[config.mk]
export PLATFORM = ihp-sg13g2
export DESIGN_NAME = spi_peripheral
export DESIGN_NICKNAME = d
export VERILOG_FILES = /design/src/rtl/spi_regs_pkg.sv /design/src/rtl/sync_edge_detect.sv /design/src/rtl/spi_peripheral.sv
export SDC_FILE = /design/constraint.sdc
export NUM_CORES = 1
export LEC_CHECK = 0
export ABC_AREA = 1
export BUFFER_PORTS_ARGS = -buffer_cell sg13g2_buf_2
export CAP_MARGIN = 30
export CORE_ASPECT_RATIO = 1.1
export CORE_UTILIZATION = 62
export DETAILED_ROUTE_END_ITERATION = 7
export GPL_TIMING_DRIVEN = 0
export MAX_ROUTING_LAYER = Metal4
export PLACE_DENSITY = 0.89
export SLEW_MARGIN = 20
export SYNTH_ARGS = -nofsm -noshare
export SYNTH_HDL_FRONTEND = slang
export SYNTH_SLANG_ARGS = --single-unit
[constraint.sdc]
create_clock -name clk -period 2.1 [get_ports clk]
set_clock_uncertainty 0.1 [all_clocks]
set_input_delay 0.21 -clock clk [delete_from_list [all_inputs] [get_ports clk]]
set_output_delay 0.21 -clock clk [all_outputs]
set_load 0.05 [all_outputs]
[src/rtl/spi_regs_pkg.sv]
// Shared definitions for the SPI register front end.
// Register map, frame size and receive FSM states.
package spi_regs_pkg;

    localparam logic [6:0] ADDR_EN_OUT_7_0  = 7'h00;
    localparam logic [6:0] ADDR_EN_OUT_15_8 = 7'h01;
    localparam logic [6:0] ADDR_EN_PWM_7_0  = 7'h02;
    localparam logic [6:0] ADDR_EN_PWM_15_8 = 7'h03;
    localparam logic [6:0] ADDR_PWM_DUTY    = 7'h04;

    localparam int FRAME_BITS = 16;
    localparam int CNT_W      = 5;

    typedef enum logic {
        IDLE,
        RECEIVE
    } state_t;

endpackage

[src/rtl/sync_edge_detect.sv]
// Multi-flop synchronizer with history flop and edge pulses.
// Edges are masked until the chain has refilled after reset.
module sync_edge_detect #(
    parameter int   SYNC_STAGES = 2,
    parameter logic RESET_VAL   = 1'b0
) (
    input  logic clk,
    input  logic rst,
    input  logic din,
    output logic level,
    output logic rise,
    output logic fall
);

    logic [SYNC_STAGES-1:0] sync_q;
    logic [SYNC_STAGES:0]   warm_q;
    logic                   hist_q;
    logic                   armed;

    always_ff @(posedge clk) begin
        if (rst) begin
            sync_q <= {SYNC_STAGES{RESET_VAL}};
            hist_q <= RESET_VAL;
            warm_q <= '0;
        end else begin
            sync_q <= {sync_q[SYNC_STAGES-2:0], din};
            hist_q <= sync_q[SYNC_STAGES-1];
            warm_q <= {warm_q[SYNC_STAGES-1:0], 1'b1};
        end
    end

    // A pin level differing from RESET_VAL must not look like an edge.
    assign armed = warm_q[SYNC_STAGES];
    assign level = sync_q[SYNC_STAGES-1];
    assign rise  = armed & level & ~hist_q;
    assign fall  = armed & ~level & hist_q;

endmodule

[src/rtl/spi_peripheral.sv]
// Write-only SPI mode 0 slave holding the five PWM control registers.
// Frame: {write, addr[6:0], data[7:0]}, MSB first.
module spi_peripheral
    import spi_regs_pkg::*;
#(
    parameter int SYNC_STAGES = 2,
    parameter int MAX_ADDR    = 4
) (
    input  logic       clk,
    input  logic       rst,
    input  logic       sclk,
    input  logic       copi,
    input  logic       ncs,
    output logic [7:0] en_reg_out_7_0,
    output logic [7:0] en_reg_out_15_8,
    output logic [7:0] en_reg_pwm_7_0,
    output logic [7:0] en_reg_pwm_15_8,
    output logic [7:0] pwm_duty_cycle
);

    localparam logic [6:0]       MAX_A   = 7'(MAX_ADDR);
    localparam logic [CNT_W-1:0] CNT_END = CNT_W'(FRAME_BITS);
    localparam logic [CNT_W-1:0] CNT_SAT = CNT_W'(FRAME_BITS + 1);

    logic sclk_lvl, sclk_rise, sclk_fall;
    logic copi_lvl, copi_rise, copi_fall;
    logic ncs_lvl, ncs_rise, ncs_fall;

    sync_edge_detect #(.SYNC_STAGES(SYNC_STAGES), .RESET_VAL(1'b0)) u_sclk (
        .clk(clk), .rst(rst), .din(sclk),
        .level(sclk_lvl), .rise(sclk_rise), .fall(sclk_fall)
    );

    sync_edge_detect #(.SYNC_STAGES(SYNC_STAGES), .RESET_VAL(1'b0)) u_copi (
        .clk(clk), .rst(rst), .din(copi),
        .level(copi_lvl), .rise(copi_rise), .fall(copi_fall)
    );

    sync_edge_detect #(.SYNC_STAGES(SYNC_STAGES), .RESET_VAL(1'b1)) u_ncs (
        .clk(clk), .rst(rst), .din(ncs),
        .level(ncs_lvl), .rise(ncs_rise), .fall(ncs_fall)
    );

    state_t                state_q;
    logic [FRAME_BITS-1:0] shift_q;
    logic [CNT_W-1:0]      cnt_q;
    logic [6:0]            addr;
    logic                  commit;

    assign addr   = shift_q[14:8];
    assign commit = ncs_rise && (cnt_q == CNT_END)
                    && shift_q[15] && (addr <= MAX_A);

    always_ff @(posedge clk) begin
        if (rst) begin
            state_q         <= IDLE;
            shift_q         <= '0;
            cnt_q           <= '0;
            en_reg_out_7_0  <= 8'h00;
            en_reg_out_15_8 <= 8'h00;
            en_reg_pwm_7_0  <= 8'h00;
            en_reg_pwm_15_8 <= 8'h00;
            pwm_duty_cycle  <= 8'h00;
        end else begin
            unique case (state_q)
                IDLE: begin
                    if (ncs_fall) begin
                        shift_q <= '0;
                        cnt_q   <= '0;
                        state_q <= RECEIVE;
                    end
                end
                RECEIVE: begin
                    if (ncs_rise) begin
                        state_q <= IDLE;
                        if (commit) begin
                            unique case (1'b1)
                                addr == ADDR_EN_OUT_7_0:  en_reg_out_7_0  <= shift_q[7:0];
                                addr == ADDR_EN_OUT_15_8: en_reg_out_15_8 <= shift_q[7:0];
                                addr == ADDR_EN_PWM_7_0:  en_reg_pwm_7_0  <= shift_q[7:0];
                                addr == ADDR_EN_PWM_15_8: en_reg_pwm_15_8 <= shift_q[7:0];
                                addr == ADDR_PWM_DUTY:    pwm_duty_cycle  <= shift_q[7:0];
                                default: ;
                            endcase
                        end
                    end else if (sclk_rise && !ncs_lvl) begin
                        shift_q <= {shift_q[FRAME_BITS-2:0], copi_lvl};
                        if (cnt_q != CNT_SAT) cnt_q <= cnt_q + 1'b1;
                    end
                end
                default: state_q <= IDLE;
            endcase
        end
    end

endmodule

## After elaboration in Yosys (flattened, before gate mapping)

Cells that the tools add are included.

| cells by class | value |
|---|---|
| $add $sub $neg | 1 |
| $lt $le $gt $ge | 1 |
| equal/unequal tests | 10 |
| mux-type cells | 14 |
| bitwise gates (word level) | 10 |
| reduce and logical (&&, ||, !) cells | 13 |

Operators by type and width:

| cell | count |
|---|---|
| 2-to-1 mux 16 bit | 3 |
| one-hot mux 16 bit (2 select lines) | 1 |
| AND reduction 4 bit | 6 |
| 2-to-1 mux 5 bit | 4 |
| == test 7 x 2 -> 1 bit, second input constant | 2 |
| one-hot mux 5 bit (2 select lines) | 1 |
| == test 7 x 1 -> 1 bit, second input constant | 1 |
| == test 7 x 3 -> 1 bit, second input constant | 1 |
| <= comparator 7 x 3 -> 1 bit, second input constant | 1 |
| zero test 7 bit | 1 |
| bitwise AND 1 bit | 6 |
| adder 5 x 1 -> 5 bit, second input constant | 1 |
| == test 5 bit, second input constant | 1 |
| inequality test 5 bit, second input constant | 1 |
| logical AND 1 bit | 4 |
| 2-to-1 mux 1 bit | 4 |
| inequality test 2 x 1 -> 1 bit, second input constant | 2 |
| inequality test 2 bit, second input constant | 2 |
| NOT 1 bit | 4 |
| AND reduction 3 bit | 1 |
| one-hot mux 1 bit (2 select lines) | 1 |
| zero test 1 bit | 1 |

| word-level totals | value |
|---|---|
| register bits after elaboration | 76 |
| input port bits | 5 |
| output and inout bits | 40 |
| word-level logic and storage cells | 66 |

## Depth between registers and ports, before layout

Gate-level depths: netlist of run 1.

| logic depth | value |
|---|---|
| depth in word-level cells | 6 |
| mapped depth | 9 |
| gate-level depth less buffers | 9 |

## Cells and area by module

From an unflattened synthesis of run 1, not the netlist that was laid out.

| second synthesis, totals | value |
|---|---|
| cell total of the unflattened synthesis | 420 |
| area, all modules | 6831.2 um^2 |

By module, submodules not included:

| module | times used | cells an instance | area an instance (um^2) | seq. area each (um^2) |
|---|---|---|---|---|
| spi_peripheral | 1 | 363 | 5601.1 | 3037.3 |
| sync_edge_detect at u_copi ... | 2 | 19 | 408.2 | 293.9 |
| sync_edge_detect at u_ncs | 1 | 19 | 413.7 | 293.9 |

## Worst setup path before layout of run 1

No wires, ideal clock.

| path | value |
|---|---|
| path kind | flip-flop to flip-flop |
| start | register u_ncs.hist_q |
| end | register en_reg_pwm_15_8[2] |
| setup time | 0.126 ns |
| data arrival time | 0.960 ns |
| required time | 1.874 ns |
| path slack | 0.914 ns |
| cell stages (with the launch flop) | 9 |
| buffers on the path | 1 |
| period minus slack after synthesis | 1.186 ns |
| cells stage by stage | dfrbpq_1 > inv_2 > nand3_1 > nor2_1 > nand3_1 > inv_2 > buf_8 > nand3_1 > a21oi_1 |

| on the way | value |
|---|---|
| cells in the longest elaborated chain, start to end | 6 |

RTL lines:

| element | RTL line | text |
|---|---|---|
| from (decl) | sync_edge_detect.sv:17 | `logic hist_q;` |
| from (signal assigned) | sync_edge_detect.sv:27 | `hist_q <= sync_q[SYNC_STAGES-1];` |
| NOT 1 bit (*) | sync_edge_detect.sv:35 | `assign rise = armed & level & ~hist_q;` |
| bitwise AND 1 bit (*) | sync_edge_detect.sv:35 |  |
| logical AND 1 bit | spi_peripheral.sv:51 | `assign commit = ncs_rise && (cnt_q == CNT_END)` |
| logical AND 1 bit (2 in series) | spi_peripheral.sv:52 | `&& shift_q[15] && (addr <= MAX_A);` |
| AND reduction 4 bit (no source line) (*) | -- |  |
| to (signal assigned) | spi_peripheral.sv:81 | `addr == ADDR_EN_PWM_15_8: en_reg_pwm_15_8 <= shift_q[7:0];` |
| to (decl) | spi_peripheral.sv:17 | `output logic [7:0] en_reg_pwm_15_8,` |

Every way passes the cells marked *; elsewhere a longest branch is shown, timed or not.
A chain may end at the register's enable or synchronous reset.

## Worst setup path in the final report of run 1

| path | value |
|---|---|
| start | register u_ncs.sync_q[1] |
| end | register en_reg_pwm_15_8[3] |

| on the way | value |
|---|---|
| cells in the longest elaborated chain, start to end | 6 |

RTL lines:

| element | RTL line | text |
|---|---|---|
| from (decl) | sync_edge_detect.sv:15 | `logic [SYNC_STAGES-1:0] sync_q;` |
| from (signal assigned) | sync_edge_detect.sv:22 | `sync_q <= {SYNC_STAGES{RESET_VAL}};` |
| from (signal assigned) | sync_edge_detect.sv:26 | `sync_q <= {sync_q[SYNC_STAGES-2:0], din};` |
| bitwise AND 1 bit (*) (2 in series) | sync_edge_detect.sv:35 |  |
| logical AND 1 bit | spi_peripheral.sv:51 |  |
| logical AND 1 bit (2 in series) | spi_peripheral.sv:52 |  |
| AND reduction 4 bit (no source line) (*) | -- |  |

Marks and branches as above.

==> results.py, run 1 <==
metrics = {
    "global_routing": {
        "antenna_found_initial": 0,
        "grt_pass1_wl_mm": 18.3,
        "grt_util_metal3_pct": 12.6,
        "grt-busiest-layer": "Metal2",
        "grt_pass1_vias": 2987,
        "globalRoute.totalOverflow": 0,
        "grt_max_degree": 17,
        "track_usage_pct": 12.6,
        "grt_use_metal2_pct": 24.7,
        "grt_use_metal4_pct": 0.446,
    },
    "synthesis": {
        "synth_largest_type_area_fraction_pct": 58.3,
        "yosys.cell_types.count": 22,
        "synth_seq_area_share_pct": 58.3,
        "synth_area_per_cell_sq_um": 16.4,
        "synth-main-ff-cell": "sg13g2_dfrbpq_1",
        "ys.warnings.count": 1,
        "ys_top_cells_by_area": "sg13g2_dfrbpq_1 58%, sg13g2_nand3_1 8.3%, sg13g2_nand2_1 7.6%",
        "synth_largest_area_cell": "sg13g2_dfrbpq_1",
        "number_of_register_bits_inferred_by_synthesis": 73,
        "mappedNetlistArea_sq_um": 6130,
        "most_frequent_cells_after_synthesis": "73 x sg13g2_dfrbpq_1, 64 x sg13g2_nand2_1, 56 x sg13g2_nand3_1",
        "syn-instance-count": 375,
        "synthMostInstantiatedCell": "sg13g2_dfrbpq_1",
    },
    "drt": {
        "detailed_route_wl_mm": 11.2,
        "drt-pass1-iter-count": 4,
        "post-route-drc-count": 0,
        "route.detailed.wl_per_inst_um": 20.9,
        "wl_metal3_mm": 4.37,
        "wl_metal2_mm": 6.23,
        "route.vias.total": 2936,
        "metal4_length_um": 618,
        "antenna_violating_nets_post_route": 0,
        "detail_route.vias_per_cell": 5.47,
        "drt-initial-drc-count": 263,
    },
    "layout": {
        "final.fill_count": 386,
        "num_antenna_cells": 0,
        "area_taken_by_multi_input_logic_gates_sq_um": 2300,
        "finalInstanceArea_sq_um": 7670,
        "area.growth.synth_to_final_pct": 25.1,
        "final_layout_size_suffix_gt1_share_pct": 16.9,
        "seqCellArea_sq_um": 3580,
        "fin_nets": 537,
        "final-instance-count-excl-fill": 537,
        "utilization_pct": 79.5,
    },
    "sta": {
        "slew_viol_final": 0,
        "max_fanout_violation_count": 1,
        "rsz0062_at_grt": "false",
        "setup_tns_ns": 0,
        "max_slew_margin_pct": 88.9,
        "worst_slew_pin_slew_ns": 0.280,
        "min_period_ns": 1.69,
        "final_hold_violating_endpoints": 0,
        "achievable-frequency_ghz": 0.590,
        "setup_viol": 0,
        "final_min_period_over_clock_period_pct": 80.7,
    },
    "flow_run": {
        "cap_violations": 0,
    },
    "floorplan": {
        "core.rowCount": 27,
        "num_io_pins": 45,
        "floorplan.die_area_sq_um": 18100,
        "dieWidth_um": 130,
        "start_util_pct": 63.6,
        "die_h_um": 139,
        "n_tap_cell": 0,
        "core_region_area_sq_um": 9650,
    },
    "placement": {
        "post_dp_cell_area_sq_um": 7190,
        "place.detailed.hpwl_mm": 8.64,
        "finalWeightedCongestion": 0.602,
        "placedCellCount": 510,
        "buffer_ports.inserted": 43,
    },
    "outcome": {
        "failed_checks": "max-fanout violations",
        "status": "finished, violations left",
    },
    "worst_setup_path": {
        "setup.worst_path.class": "flip-flop to flip-flop",
        "cp_data_arrival_time_ns": 1.80,
        "setup.worst_path.start_class": "flip-flop",
        "critPathCaptureType": "flip-flop",
        "required_ns": 2.21,
        "reg2reg_depth": 9,
        "critical_path.max_fanout": 8,
    },
    "cts": {
        "cts-resized-gates": 0,
        "clock_tree.htree_level_count": 4,
        "worst_skew_pair.late_latency_ns": 0.34,
        "clk_path_buf_depth": 2,
        "clockRootBuffer": "sg13g2_buf_4",
        "clock_sink_count": 73,
        "tritoncts.num_buffers": 17,
        "cts.reportedPaths.clkPinSlew_ns": 0.03,
        "tritoncts_clock_tree": "built",
    },
    "pwr": {
        "powerDensity_nw_per_um2": 376,
        "cellLeakagePower_nw": 169,
        "vdd.ir_drop.worst_uv": 4730,
    },
    "hold_path": {
        "min_path_type": "input port to flip-flop",
        "timing.hold.worst_path_depth": 3,
    },
}
[cell type report]
cell class / instances / area share [%]
Timing Repair Buffer: 66 / 7.62
Inverter: 25 / 1.87
Clock buffer: 17 / 5.11
Buffer: 13 / 1.44
Sequential cell: 73 / 46.6
Clock inverter: 7 / 0.497
Tie cell: 73 / 6.91
Multi-Input combinational cell: 263 / 29.9
[worst max-delay path, stage by stage (launching register included)]
cell and delay, ns:
sg13g2_dfrbpq_1 0.21, sg13g2_nand3_1 0.20, sg13g2_nor2_1 0.10, sg13g2_nand3_1 0.21
sg13g2_inv_2 0.06, sg13g2_buf_1 0.19, sg13g2_buf_8 0.13, sg13g2_buf_1 0.15
sg13g2_nand3_1 0.11, sg13g2_a21oi_1 0.09
[worst paths after layout]
| kind | to | slack (ns) | startpoint |
|---|---|---|---|
| worst max-delay path | en_reg_pwm_15_8[3]$_SDFFE_PP0P_ | 0.41 | u_ncs.sync_q[1]$_SDFF_PP1_ |
| worst min-delay path | pwm_duty_cycle[0]$_SDFFE_PP0P_ | 0.06 | rst |
| worst max register to register | en_reg_pwm_15_8[3]$_SDFFE_PP0P_ | 0.41 | u_ncs.sync_q[1]$_SDFF_PP1_ |
| worst min register to register | u_copi.sync_q[1]$_SDFF_PP0_ | 0.16 | u_copi.sync_q[0]$_SDFF_PP0_ |
[metrics by stage]
| step | total power, W | setup slack [ns] | hold slack (ns) |
|---|---|---|---|
| 4_1_cts | 0.00289 | 0.438 | 0.0439 |
| 5_1_grt | 0.00296 | 0.260 | 0.0591 |
| 6_report | 0.00289 | 0.406 | 0.0566 |
| 3_3_place_gp | 0.00195 | 0.714 | 0.149 |
| 3_5_place_dp | 0.00196 | 0.460 | 0.152 |
| 2_1_floorplan | 0.00194 | 0.914 | 0.146 |
[timing repair]
| item | in CTS | in global routing |
|---|---|---|
| setup buffers | 0 | 0 |
| hold buffers | 3 | 0 |
| endpoints found under the hold margin | 3 | 0 |
[power breakdown]
group / total [W] / internal [W] / switching [W]
combinational: 0.0000567 / 0.0000164 / 0.0000403
clock: 0.000944 / 0.000584 / 0.000360
sequential: 0.00189 / 0.00188 / 0.00000283
[registers in the layout, summed over array words and instances (netlist names), 3 cells and up]
name             cells
pwm_duty_cycle       8
en_reg_pwm_7_0       8
shift_q             16
en_reg_out_15_8      8
en_reg_pwm_15_8      8
u_ncs.warm_q         3
cnt_q                5
en_reg_out_7_0       8
[kinds of logic (layout without fill, tap and decap cells)]
group | Yosys count | after routing | synth area share [%]
and+or+nand+nor | 219 | 219 | 30.9
DFF | 73 | 73 | 58.3
other | 1 | 73 | 0.118
AOI/OAI and AO/OA | 44 | 44 | 6.51
buffers and inverters | 38 | 128 | 4.14
[metal layers]
layer	vias up	share of wire, %
Metal1	1535	-
Metal4	0	5.5
Metal3	113	39
Metal5	-	0
Metal2	1288	56
[layout by cell type, fill, tap and decap left out]
cell	netlist	routed
sg13g2_dfrbpq_1	73	73
sg13g2_tiehi	1	73
sg13g2_nand2_1	64	64
sg13g2_nand3_1	56	56
sg13g2_buf_2	0	43
sg13g2_nor2_1	42	42
sg13g2_a21oi_1	39	39
sg13g2_buf_1	12	32
sg13g2_inv_1	21	28
sg13g2_buf_8	1	17
sg13g2_nand2b_1	11	11
sg13g2_nor3_1	10	10
sg13g2_nor2b_2	9	9
sg13g2_nor2b_1	7	7
sg13g2_nor2_2	5	5
sg13g2_nor3_2	5	5
sg13g2_nand2_2	5	5
sg13g2_o21ai_1	5	5
sg13g2_inv_2	4	4
sg13g2_dlygate4sd3_1	0	3
sg13g2_nand2b_2	2	2
sg13g2_nand4_1	1	1
sg13g2_nand3b_1	1	1
sg13g2_and2_1	1	1
sg13g2_buf_4	0	1
Power figures use the tool's default switching activity.
==> inputs of run 2 (changes only) <==
--- a/config.mk
+++ b/config.mk
@@ -9,11 +9,11 @@
 export BUFFER_PORTS_ARGS = -buffer_cell sg13g2_buf_2
 export CAP_MARGIN = 30
 export CORE_ASPECT_RATIO = 1.1
-export CORE_UTILIZATION = 62
+export CORE_UTILIZATION = 52
 export DETAILED_ROUTE_END_ITERATION = 7
 export GPL_TIMING_DRIVEN = 0
 export MAX_ROUTING_LAYER = Metal4
-export PLACE_DENSITY = 0.89
+export PLACE_DENSITY = 0.8
 export SLEW_MARGIN = 20
 export SYNTH_ARGS = -nofsm -noshare
 export SYNTH_HDL_FRONTEND = slang
==> constraint.sdc (replaced) <==
create_clock -name clk -period 1.43 [get_ports clk]
set_clock_uncertainty 0.1 [all_clocks]
set_input_delay 0.143 -clock clk [delete_from_list [all_inputs] [get_ports clk]]
set_output_delay 0.143 -clock clk [all_outputs]
set_load 0.05 [all_outputs]
==> results.py, run 2 (synthesis gave the netlist of run 1 again) <==
metrics = {
    "sta": {
        "worst_slew_pin_slew_ns": 0.235,
        "min_period_ns": 1.38,
        "final_hold_violating_endpoints": 0,
        "final_min_period_over_clock_period_pct": 96.2,
        "slew_viol_final": 0,
        "max_slew_margin_pct": 90.6,
        "max_fanout_violation_count": 1,
        "setup_viol": 0,
        "achievable-frequency_ghz": 0.727,
    },
    "worst_setup_path": {
        "reg2reg_depth": 9,
        "cell_at_the_slowest_stage_of_the_critical_path": "sg13g2_dfrbpq_1",
        "regToRegStartpoint": "shift_q[13]$_SDFFE_PP0P_",
        "worst_r2r_endpoint": "en_reg_out_15_8[2]$_SDFFE_PP0P_",
        "critical_path.max_stage_delay_ns": 0.20,
        "setup.worst_path.start_class": "flip-flop",
        "setup.worst_path.class": "flip-flop to flip-flop",
        "critical_path.max_fanout": 8,
        "worstPathBufferInverterCount": 3,
        "rrSetupSlack_ns": 0.05,
        "crit_chain": "nand2b_2 -> nor3_2 -> buf_8 -> inv_2 -> nor2_2 -> buf_4 -> nand2_2 -> nand2_1 -> a21oi_1",
        "required_ns": 1.54,
        "cp_data_arrival_time_ns": 1.48,
        "critPathCaptureType": "flip-flop",
        "largest_delay_share_family_worst_path": "simple AND/OR/NAND/NOR gates",
    },
    "cts": {
        "worst_skew_pair.late_latency_ns": 0.33,
        "tritoncts.num_buffers": 17,
        "clock_sink_count": 73,
        "tritoncts_clock_tree": "built",
        "cts.reportedPaths.clkPinSlew_ns": 0.03,
        "clk_path_buf_depth": 2,
        "clock_tree.htree_level_count": 4,
        "clockRootBuffer": "sg13g2_buf_4",
    },
    "global_routing": {
        "antenna_found_initial": 0,
        "grt_pass1_vias": 2941,
        "globalRoute.totalOverflow": 0,
        "track_usage_pct": 11.0,
        "grt_max_degree": 17,
        "grt_pass1_wl_mm": 18.2,
    },
    "pwr": {
        "powerDensity_nw_per_um2": 535,
        "vdd.ir_drop.worst_uv": 5590,
        "report.power.total_w": 0.00426,
        "cellLeakagePower_nw": 259,
    },
    "hold_path": {
        "timing.hold.worst_path_depth": 1,
        "min_to": "u_ncs.warm_q[2]$_SDFF_PP0_",
        "holdCritStartpoint": "u_ncs.warm_q[1]$_SDFF_PP0_",
        "min_path_type": "flip-flop to flip-flop",
    },
    "drt": {
        "route.detailed.wl_per_inst_um": 21.0,
        "wl_metal2_mm": 6.22,
        "wl_metal3_mm": 4.58,
        "detail_route.vias_per_cell": 5.42,
        "post-route-drc-count": 0,
        "detailed_route_wl_mm": 11.5,
        "drt-initial-drc-count": 339,
        "antenna_violating_nets_post_route": 0,
        "drt-pass1-iter-count": 4,
        "metal4_length_um": 752,
        "route.vias.total": 2985,
    },
    "layout": {
        "finalInstanceArea_sq_um": 7950,
        "area.growth.synth_to_final_pct": 29.7,
        "final_common_cell": "sg13g2_tiehi",
        "largest_register_ffs": 16,
        "final_layout_size_suffix_gt1_share_pct": 22.1,
        "fin_nets": 551,
        "regMostFlops": "shift_q",
        "final_cell_mix": "73 x sg13g2_tiehi, 64 x sg13g2_dfrbpq_1, 61 x sg13g2_nand2_1",
        "num_antenna_cells": 0,
    },
    "outcome": {
        "failed_checks": "max-fanout violations",
        "status": "finished, violations left",
    },
    "placement": {
        "place.detailed.hpwl_mm": 8.60,
        "buffer_ports.inserted": 43,
        "post_dp_cell_area_sq_um": 7190,
        "finalWeightedCongestion": 0.563,
    },
    "floorplan": {
        "floorplan.die_area_sq_um": 20600,
        "core_region_area_sq_um": 11300,
        "n_tap_cell": 0,
        "die_h_um": 149,
        "dieWidth_um": 139,
        "num_io_pins": 45,
        "start_util_pct": 54.2,
        "core.rowCount": 29,
    },
    "flow_run": {
        "cap_violations": 0,
    },
}
## run 2: cell types whose count changed in the layout (fill, tap and decap cells not counted), sizes merged
cell | previous run | this run
buf | 93 | 106
dlygate4sd3 | 3 | 4
## run 2: routing by layer
metal | track usage (%) | part of all wire (%) | vias up
Metal4 | 0.393 | 6.5 | 0
Metal2 | 21.6 | 54 | 1306
Metal3 | 11.0 | 40 | 113
Metal5 | - | 0 | -
Metal1 | - | - | 1566
## run 2: layout make-up
class	count	area (sq um)
plain buffers	13	112
clock buffers	17	392
clock inverters	7	38.1
fillers	523	3360
inverters	25	147
multi-input cells	263	2320
flip-flops and latches	73	3590
tie cells	73	530
repair buffers	80	826
## run 2: power breakdown
part	total (W)	internal (W)	switching, W
Combinational	0.0000860	0.0000268	0.0000592
Sequential	0.00277	0.00277	0.00000386
Clock	0.00140	0.000857	0.000542
## run 2: worst max path at each step
| stage | cells after the start | slack [ns] | endpoint | from |
|---|---|---|---|---|
| floorplan | 8 | 0.24 | en_reg_pwm_15_8[2]$_SDFFE_PP0P_ | u_ncs.hist_q$_SDFF_PP1_ |
| global placement | 7 | 0.03 | pwm_duty_cycle[3]$_SDFFE_PP0P_ | u_ncs.sync_q[1]$_SDFF_PP1_ |
| detailed placement | 9 | -0.26 | en_reg_pwm_15_8[1]$_SDFFE_PP0P_ | u_ncs.sync_q[1]$_SDFF_PP1_ |
| CTS | 8 | 0.01 | shift_q[11]$_SDFFE_PP0P_ | u_ncs.warm_q[2]$_SDFF_PP0_ |
| global route | 9 | -0.02 | en_reg_pwm_7_0[4]$_SDFFE_PP0P_ | u_ncs.sync_q[1]$_SDFF_PP1_ |
| finish | 9 | 0.05 | en_reg_out_15_8[2]$_SDFFE_PP0P_ | shift_q[13]$_SDFFE_PP0P_ |
## run 2: stage by stage
stage | std cells | setup TNS (ns) | hold slack [ns] | utilization (%) | setup slack, ns
after global placement | 490 | 0 | 0.148 | 62.3 | 0.0300
after global routing | 551 | -0.0946 | 0.167 | 70.3 | -0.0185
after CTS | 540 | 0 | 0.162 | 68.3 | 0.0149
after floorplan | 447 | 0 | 0.133 | - | 0.244
after detailed placement | 510 | -3.20 | 0.152 | 63.6 | -0.256
final | 551 | 0 | 0.159 | 70.3 | 0.0537
## run 2: repair_timing
action,CTS,global route
endpoints found under the setup margin,38,51
setup buffers,2,11
hold buffers,4,0
resized for setup,12,32
hold endpoints to repair,8,0
pin swaps,2,13
==> inputs of run 3 (changes only) <==
--- a/config.mk
+++ b/config.mk
@@ -5,15 +5,14 @@
 export SDC_FILE = /design/constraint.sdc
 export NUM_CORES = 1
 export LEC_CHECK = 0
-export ABC_AREA = 1
 export BUFFER_PORTS_ARGS = -buffer_cell sg13g2_buf_2
 export CAP_MARGIN = 30
 export CORE_ASPECT_RATIO = 1.1
-export CORE_UTILIZATION = 52
+export CORE_UTILIZATION = 51
 export DETAILED_ROUTE_END_ITERATION = 7
 export GPL_TIMING_DRIVEN = 0
 export MAX_ROUTING_LAYER = Metal4
-export PLACE_DENSITY = 0.8
+export PLACE_DENSITY = 0.79
 export SLEW_MARGIN = 20
 export SYNTH_ARGS = -nofsm -noshare
 export SYNTH_HDL_FRONTEND = slang
==> results.py, run 3 <==
metrics = {
    "sta": {
        "rsz0062_at_grt": "false",
        "max_fanout_violation_count": 1,
        "setup_viol": 0,
        "achievable-frequency_ghz": 0.749,
        "final_min_period_over_clock_period_pct": 93.4,
        "final_hold_violating_endpoints": 0,
        "min_period_ns": 1.33,
        "max_slew_margin_pct": 89.1,
        "setup_tns_ns": 0,
        "worst_slew_pin_slew_ns": 0.273,
        "finalHoldWorstSlack_ns": 0.160,
        "slew_viol_final": 0,
    },
    "synthesis": {
        "most_frequent_cells_after_synthesis": "73 x sg13g2_dfrbpq_1, 59 x sg13g2_nor2b_1, 41 x sg13g2_mux2_1",
        "synth_area_per_cell_sq_um": 20.1,
        "synth_largest_type_area_fraction_pct": 59.7,
        "synthMostInstantiatedCell": "sg13g2_dfrbpq_1",
        "number_of_register_bits_inferred_by_synthesis": 73,
        "synth_seq_area_share_pct": 59.7,
        "ys_top_cells_by_area": "sg13g2_dfrbpq_1 60%, sg13g2_mux2_1 12%, sg13g2_nor2b_1 8.9%",
        "synth_largest_area_cell": "sg13g2_dfrbpq_1",
        "ys.warnings.count": 1,
        "syn-instance-count": 298,
        "synth-main-ff-cell": "sg13g2_dfrbpq_1",
        "mappedNetlistArea_sq_um": 5990,
        "yosys.cell_types.count": 26,
    },
    "worst_setup_path": {
        "reg2reg_depth": 8,
        "worst_r2r_endpoint": "shift_q[14]$_SDFFE_PP0P_",
        "critical_path.max_fanout": 8,
        "critical_path_capture_point": "en_reg_out_7_0[3]$_SDFFE_PP0P_",
        "crit_path_start": "rst",
        "critical_path.max_stage_delay_ns": 0.34,
        "largest_delay_share_family_worst_path": "buffers and inverters",
        "setup.worst_path.start_class": "input port",
        "setup.worst_path.class": "input port to flip-flop",
        "cell_at_the_slowest_stage_of_the_critical_path": "sg13g2_dlygate4sd3_1",
        "cp.depth": 8,
        "worstPathBufferInverterCount": 6,
        "critPathCaptureType": "flip-flop",
        "rrSetupSlack_ns": 0.1,
        "cp_data_arrival_time_ns": 1.45,
        "regToRegStartpoint": "state_q$_SDFF_PP0_",
        "critical-path-top-cell-by-count": "sg13g2_buf_1",
        "crit_chain": "dlygate4sd3_1 -> buf_1 -> buf_2 -> buf_1 -> buf_1 -> buf_1 -> nor2b_1 -> mux2_1",
        "required_ns": 1.55,
    },
    "floorplan": {
        "start_util_pct": 53.2,
        "core.rowCount": 29,
        "die_h_um": 149,
        "core_region_area_sq_um": 11300,
        "dieWidth_um": 138,
        "n_tap_cell": 0,
        "num_io_pins": 45,
        "floorplan.die_area_sq_um": 20600,
    },
    "pwr": {
        "switching_share_pct": 14.2,
        "clockPowerShare_pct": 33.0,
        "seq_power_share_pct": 65.1,
        "intPower_w": 0.00365,
        "vdd.ir_drop.worst_uv": 8480,
        "cellLeakagePower_nw": 280,
        "powerDensity_nw_per_um2": 567,
        "combPwrFrac_pct": 1.9,
        "power.net_switching_w": 0.000604,
    },
    "drt": {
        "detailed_route_wl_mm": 10.2,
        "route.detailed.wl_per_inst_um": 22.4,
        "route.vias.total": 2394,
        "detail_route.vias_per_cell": 5.26,
        "antenna_violating_nets_post_route": 0,
        "drt-pass1-iter-count": 6,
        "drt-initial-drc-count": 87,
        "post-route-drc-count": 0,
    },
    "cts": {
        "tritoncts_clock_tree": "built",
        "clk_path_buf_depth": 2,
        "cts.reportedPaths.clkPinSlew_ns": 0.03,
        "worst_skew_pair.late_latency_ns": 0.34,
        "tritoncts.num_buffers": 17,
        "cts_setup_buffers": 0,
        "clockRootBuffer": "sg13g2_buf_4",
        "clock_tree.htree_level_count": 4,
        "clock_sink_count": 73,
    },
    "hold_path": {
        "min_path_type": "flip-flop to flip-flop",
    },
    "global_routing": {
        "grt_pass1_wl_mm": 16.3,
        "track_usage_pct": 10.3,
        "antenna_found_initial": 0,
        "globalRoute.totalOverflow": 0,
        "grt_pass1_vias": 2489,
        "grt_max_degree": 17,
    },
    "layout": {
        "num_antenna_cells": 0,
        "largest_register_ffs": 16,
        "final.fill_count": 530,
        "fin_nets": 455,
        "area.growth.synth_to_final_pct": 25.3,
        "utilization_pct": 66.6,
        "regMostFlops": "shift_q",
        "final_layout_size_suffix_gt1_share_pct": 16.7,
        "final_cell_mix": "73 x sg13g2_dfrbpq_1, 73 x sg13g2_tiehi, 59 x sg13g2_nor2b_1",
    },
    "outcome": {
        "status": "finished, violations left",
        "failed_checks": "max-fanout violations",
    },
    "placement": {
        "buffer_ports.inserted": 43,
        "finalWeightedCongestion": 0.608,
        "place.detailed.hpwl_mm": 7.67,
    },
    "flow_run": {
        "cap_violations": 0,
    },
}
-- run 3: changes by cell type after synthesis, sizes merged, moves of 4 or more --
cell | previous run | this run
nand4 | 1 | 7
inv | 25 | 6
buf | 13 | 20
nor2 | 47 | 8
or2 | 0 | 4
nor3 | 15 | 3
nand2 | 69 | 19
nand3 | 56 | 17
a21oi | 39 | 22
nor2b | 16 | 60
mux2 | 0 | 41
nand2b | 13 | 5
-- run 3: power groups by stage --
stage / Sequential (W) / Clock, W / Combinational [W]
global route: 0.00277 / 0.00153 / 0.0000932
detailed placement: 0.00280 / 0 / 0.0000709
CTS: 0.00277 / 0.00143 / 0.0000778
floorplan: 0.00280 / 0 / 0.0000502
finish: 0.00277 / 0.00140 / 0.0000804
global placement: 0.00280 / 0 / 0.0000619
-- run 3: cell type report --
| cell class | count | area, sq um | share of cell area (%) |
|---|---|---|---|
| sequential | 73 | 3580 | 47.7 |
| multi-input combinational | 198 | 2190 | 29.2 |
| timing repair buffer | 61 | 561 | 7.47 |
| tie | 73 | 530 | 7.06 |
| clock buffer | 17 | 392 | 5.22 |
| buffer | 20 | 187 | 2.49 |
| clock inverter | 7 | 38.1 | 0.508 |
| inverter | 6 | 32.7 | 0.435 |
-- run 3: worst register-to-register path, delay by kind of cell (launching register included) --
family | cells | stage delay (ns)
flops | 1 | 0.23
simple gates | 2 | 0.24
compound gates | 2 | 0.22
buf+inv | 4 | 0.41
-- run 3: worst min path at each step --
stage	startpoint	endpoint	cells after the start
after floorplan	copi	u_copi.sync_q[0]$_SDFF_PP0_	1
after global placement	u_ncs.warm_q[1]$_SDFF_PP0_	u_ncs.warm_q[2]$_SDFF_PP0_	1
after detailed placement	u_copi.sync_q[0]$_SDFF_PP0_	u_copi.sync_q[1]$_SDFF_PP0_	1
after CTS	u_copi.sync_q[0]$_SDFF_PP0_	u_copi.sync_q[1]$_SDFF_PP0_	1
after global routing	u_copi.sync_q[0]$_SDFF_PP0_	u_copi.sync_q[1]$_SDFF_PP0_	1
final	u_copi.sync_q[0]$_SDFF_PP0_	u_copi.sync_q[1]$_SDFF_PP0_	1
-- run 3: stage by stage --
step | std cells | total power [W] | setup WS (ns) | area [sq um]
detailed placement | 427 | 0.00287 | 0.00326 | 7010
global route | 455 | 0.00439 | 0.00714 | 7500
global placement | 413 | 0.00286 | 0.209 | 6900
finish | 455 | 0.00425 | 0.0950 | 7500
floorplan | 370 | 0.00285 | 0.316 | 6510
CTS | 455 | 0.00428 | 0.0586 | 7500
-- run 3: kinds of logic after synthesis --
family | after synthesis | synth area share [%]
AOI/OAI and AO/OA | 27 | 4.15
buffers and inverters | 26 | 3.66
DFF | 73 | 59.7
muxes | 41 | 12.4
other | 1 | 0.121
and+or+nand+nor | 130 | 20.0
-- run 3: routing by layer --
metal / global-route usage (%) / up-vias / wire, um / share of wire [%]
Metal1: - / 1295 / - / -
Metal2: 20.6 / 1045 / 5650 / 55
Metal3: 10.1 / 54 / 4110 / 40
Metal4: 0.209 / 0 / 425 / 4.2
Metal5: - / - / 0 / 0
-- run 3: what timing repair did --
action                     4_1_cts  5_1_grt
hold endpoints to repair         4        0
gates resized for setup          1        1
setup endpoints to repair        1        7
pin swaps                        0        0
gates cloned                     0        0
hold buffers                     4        0
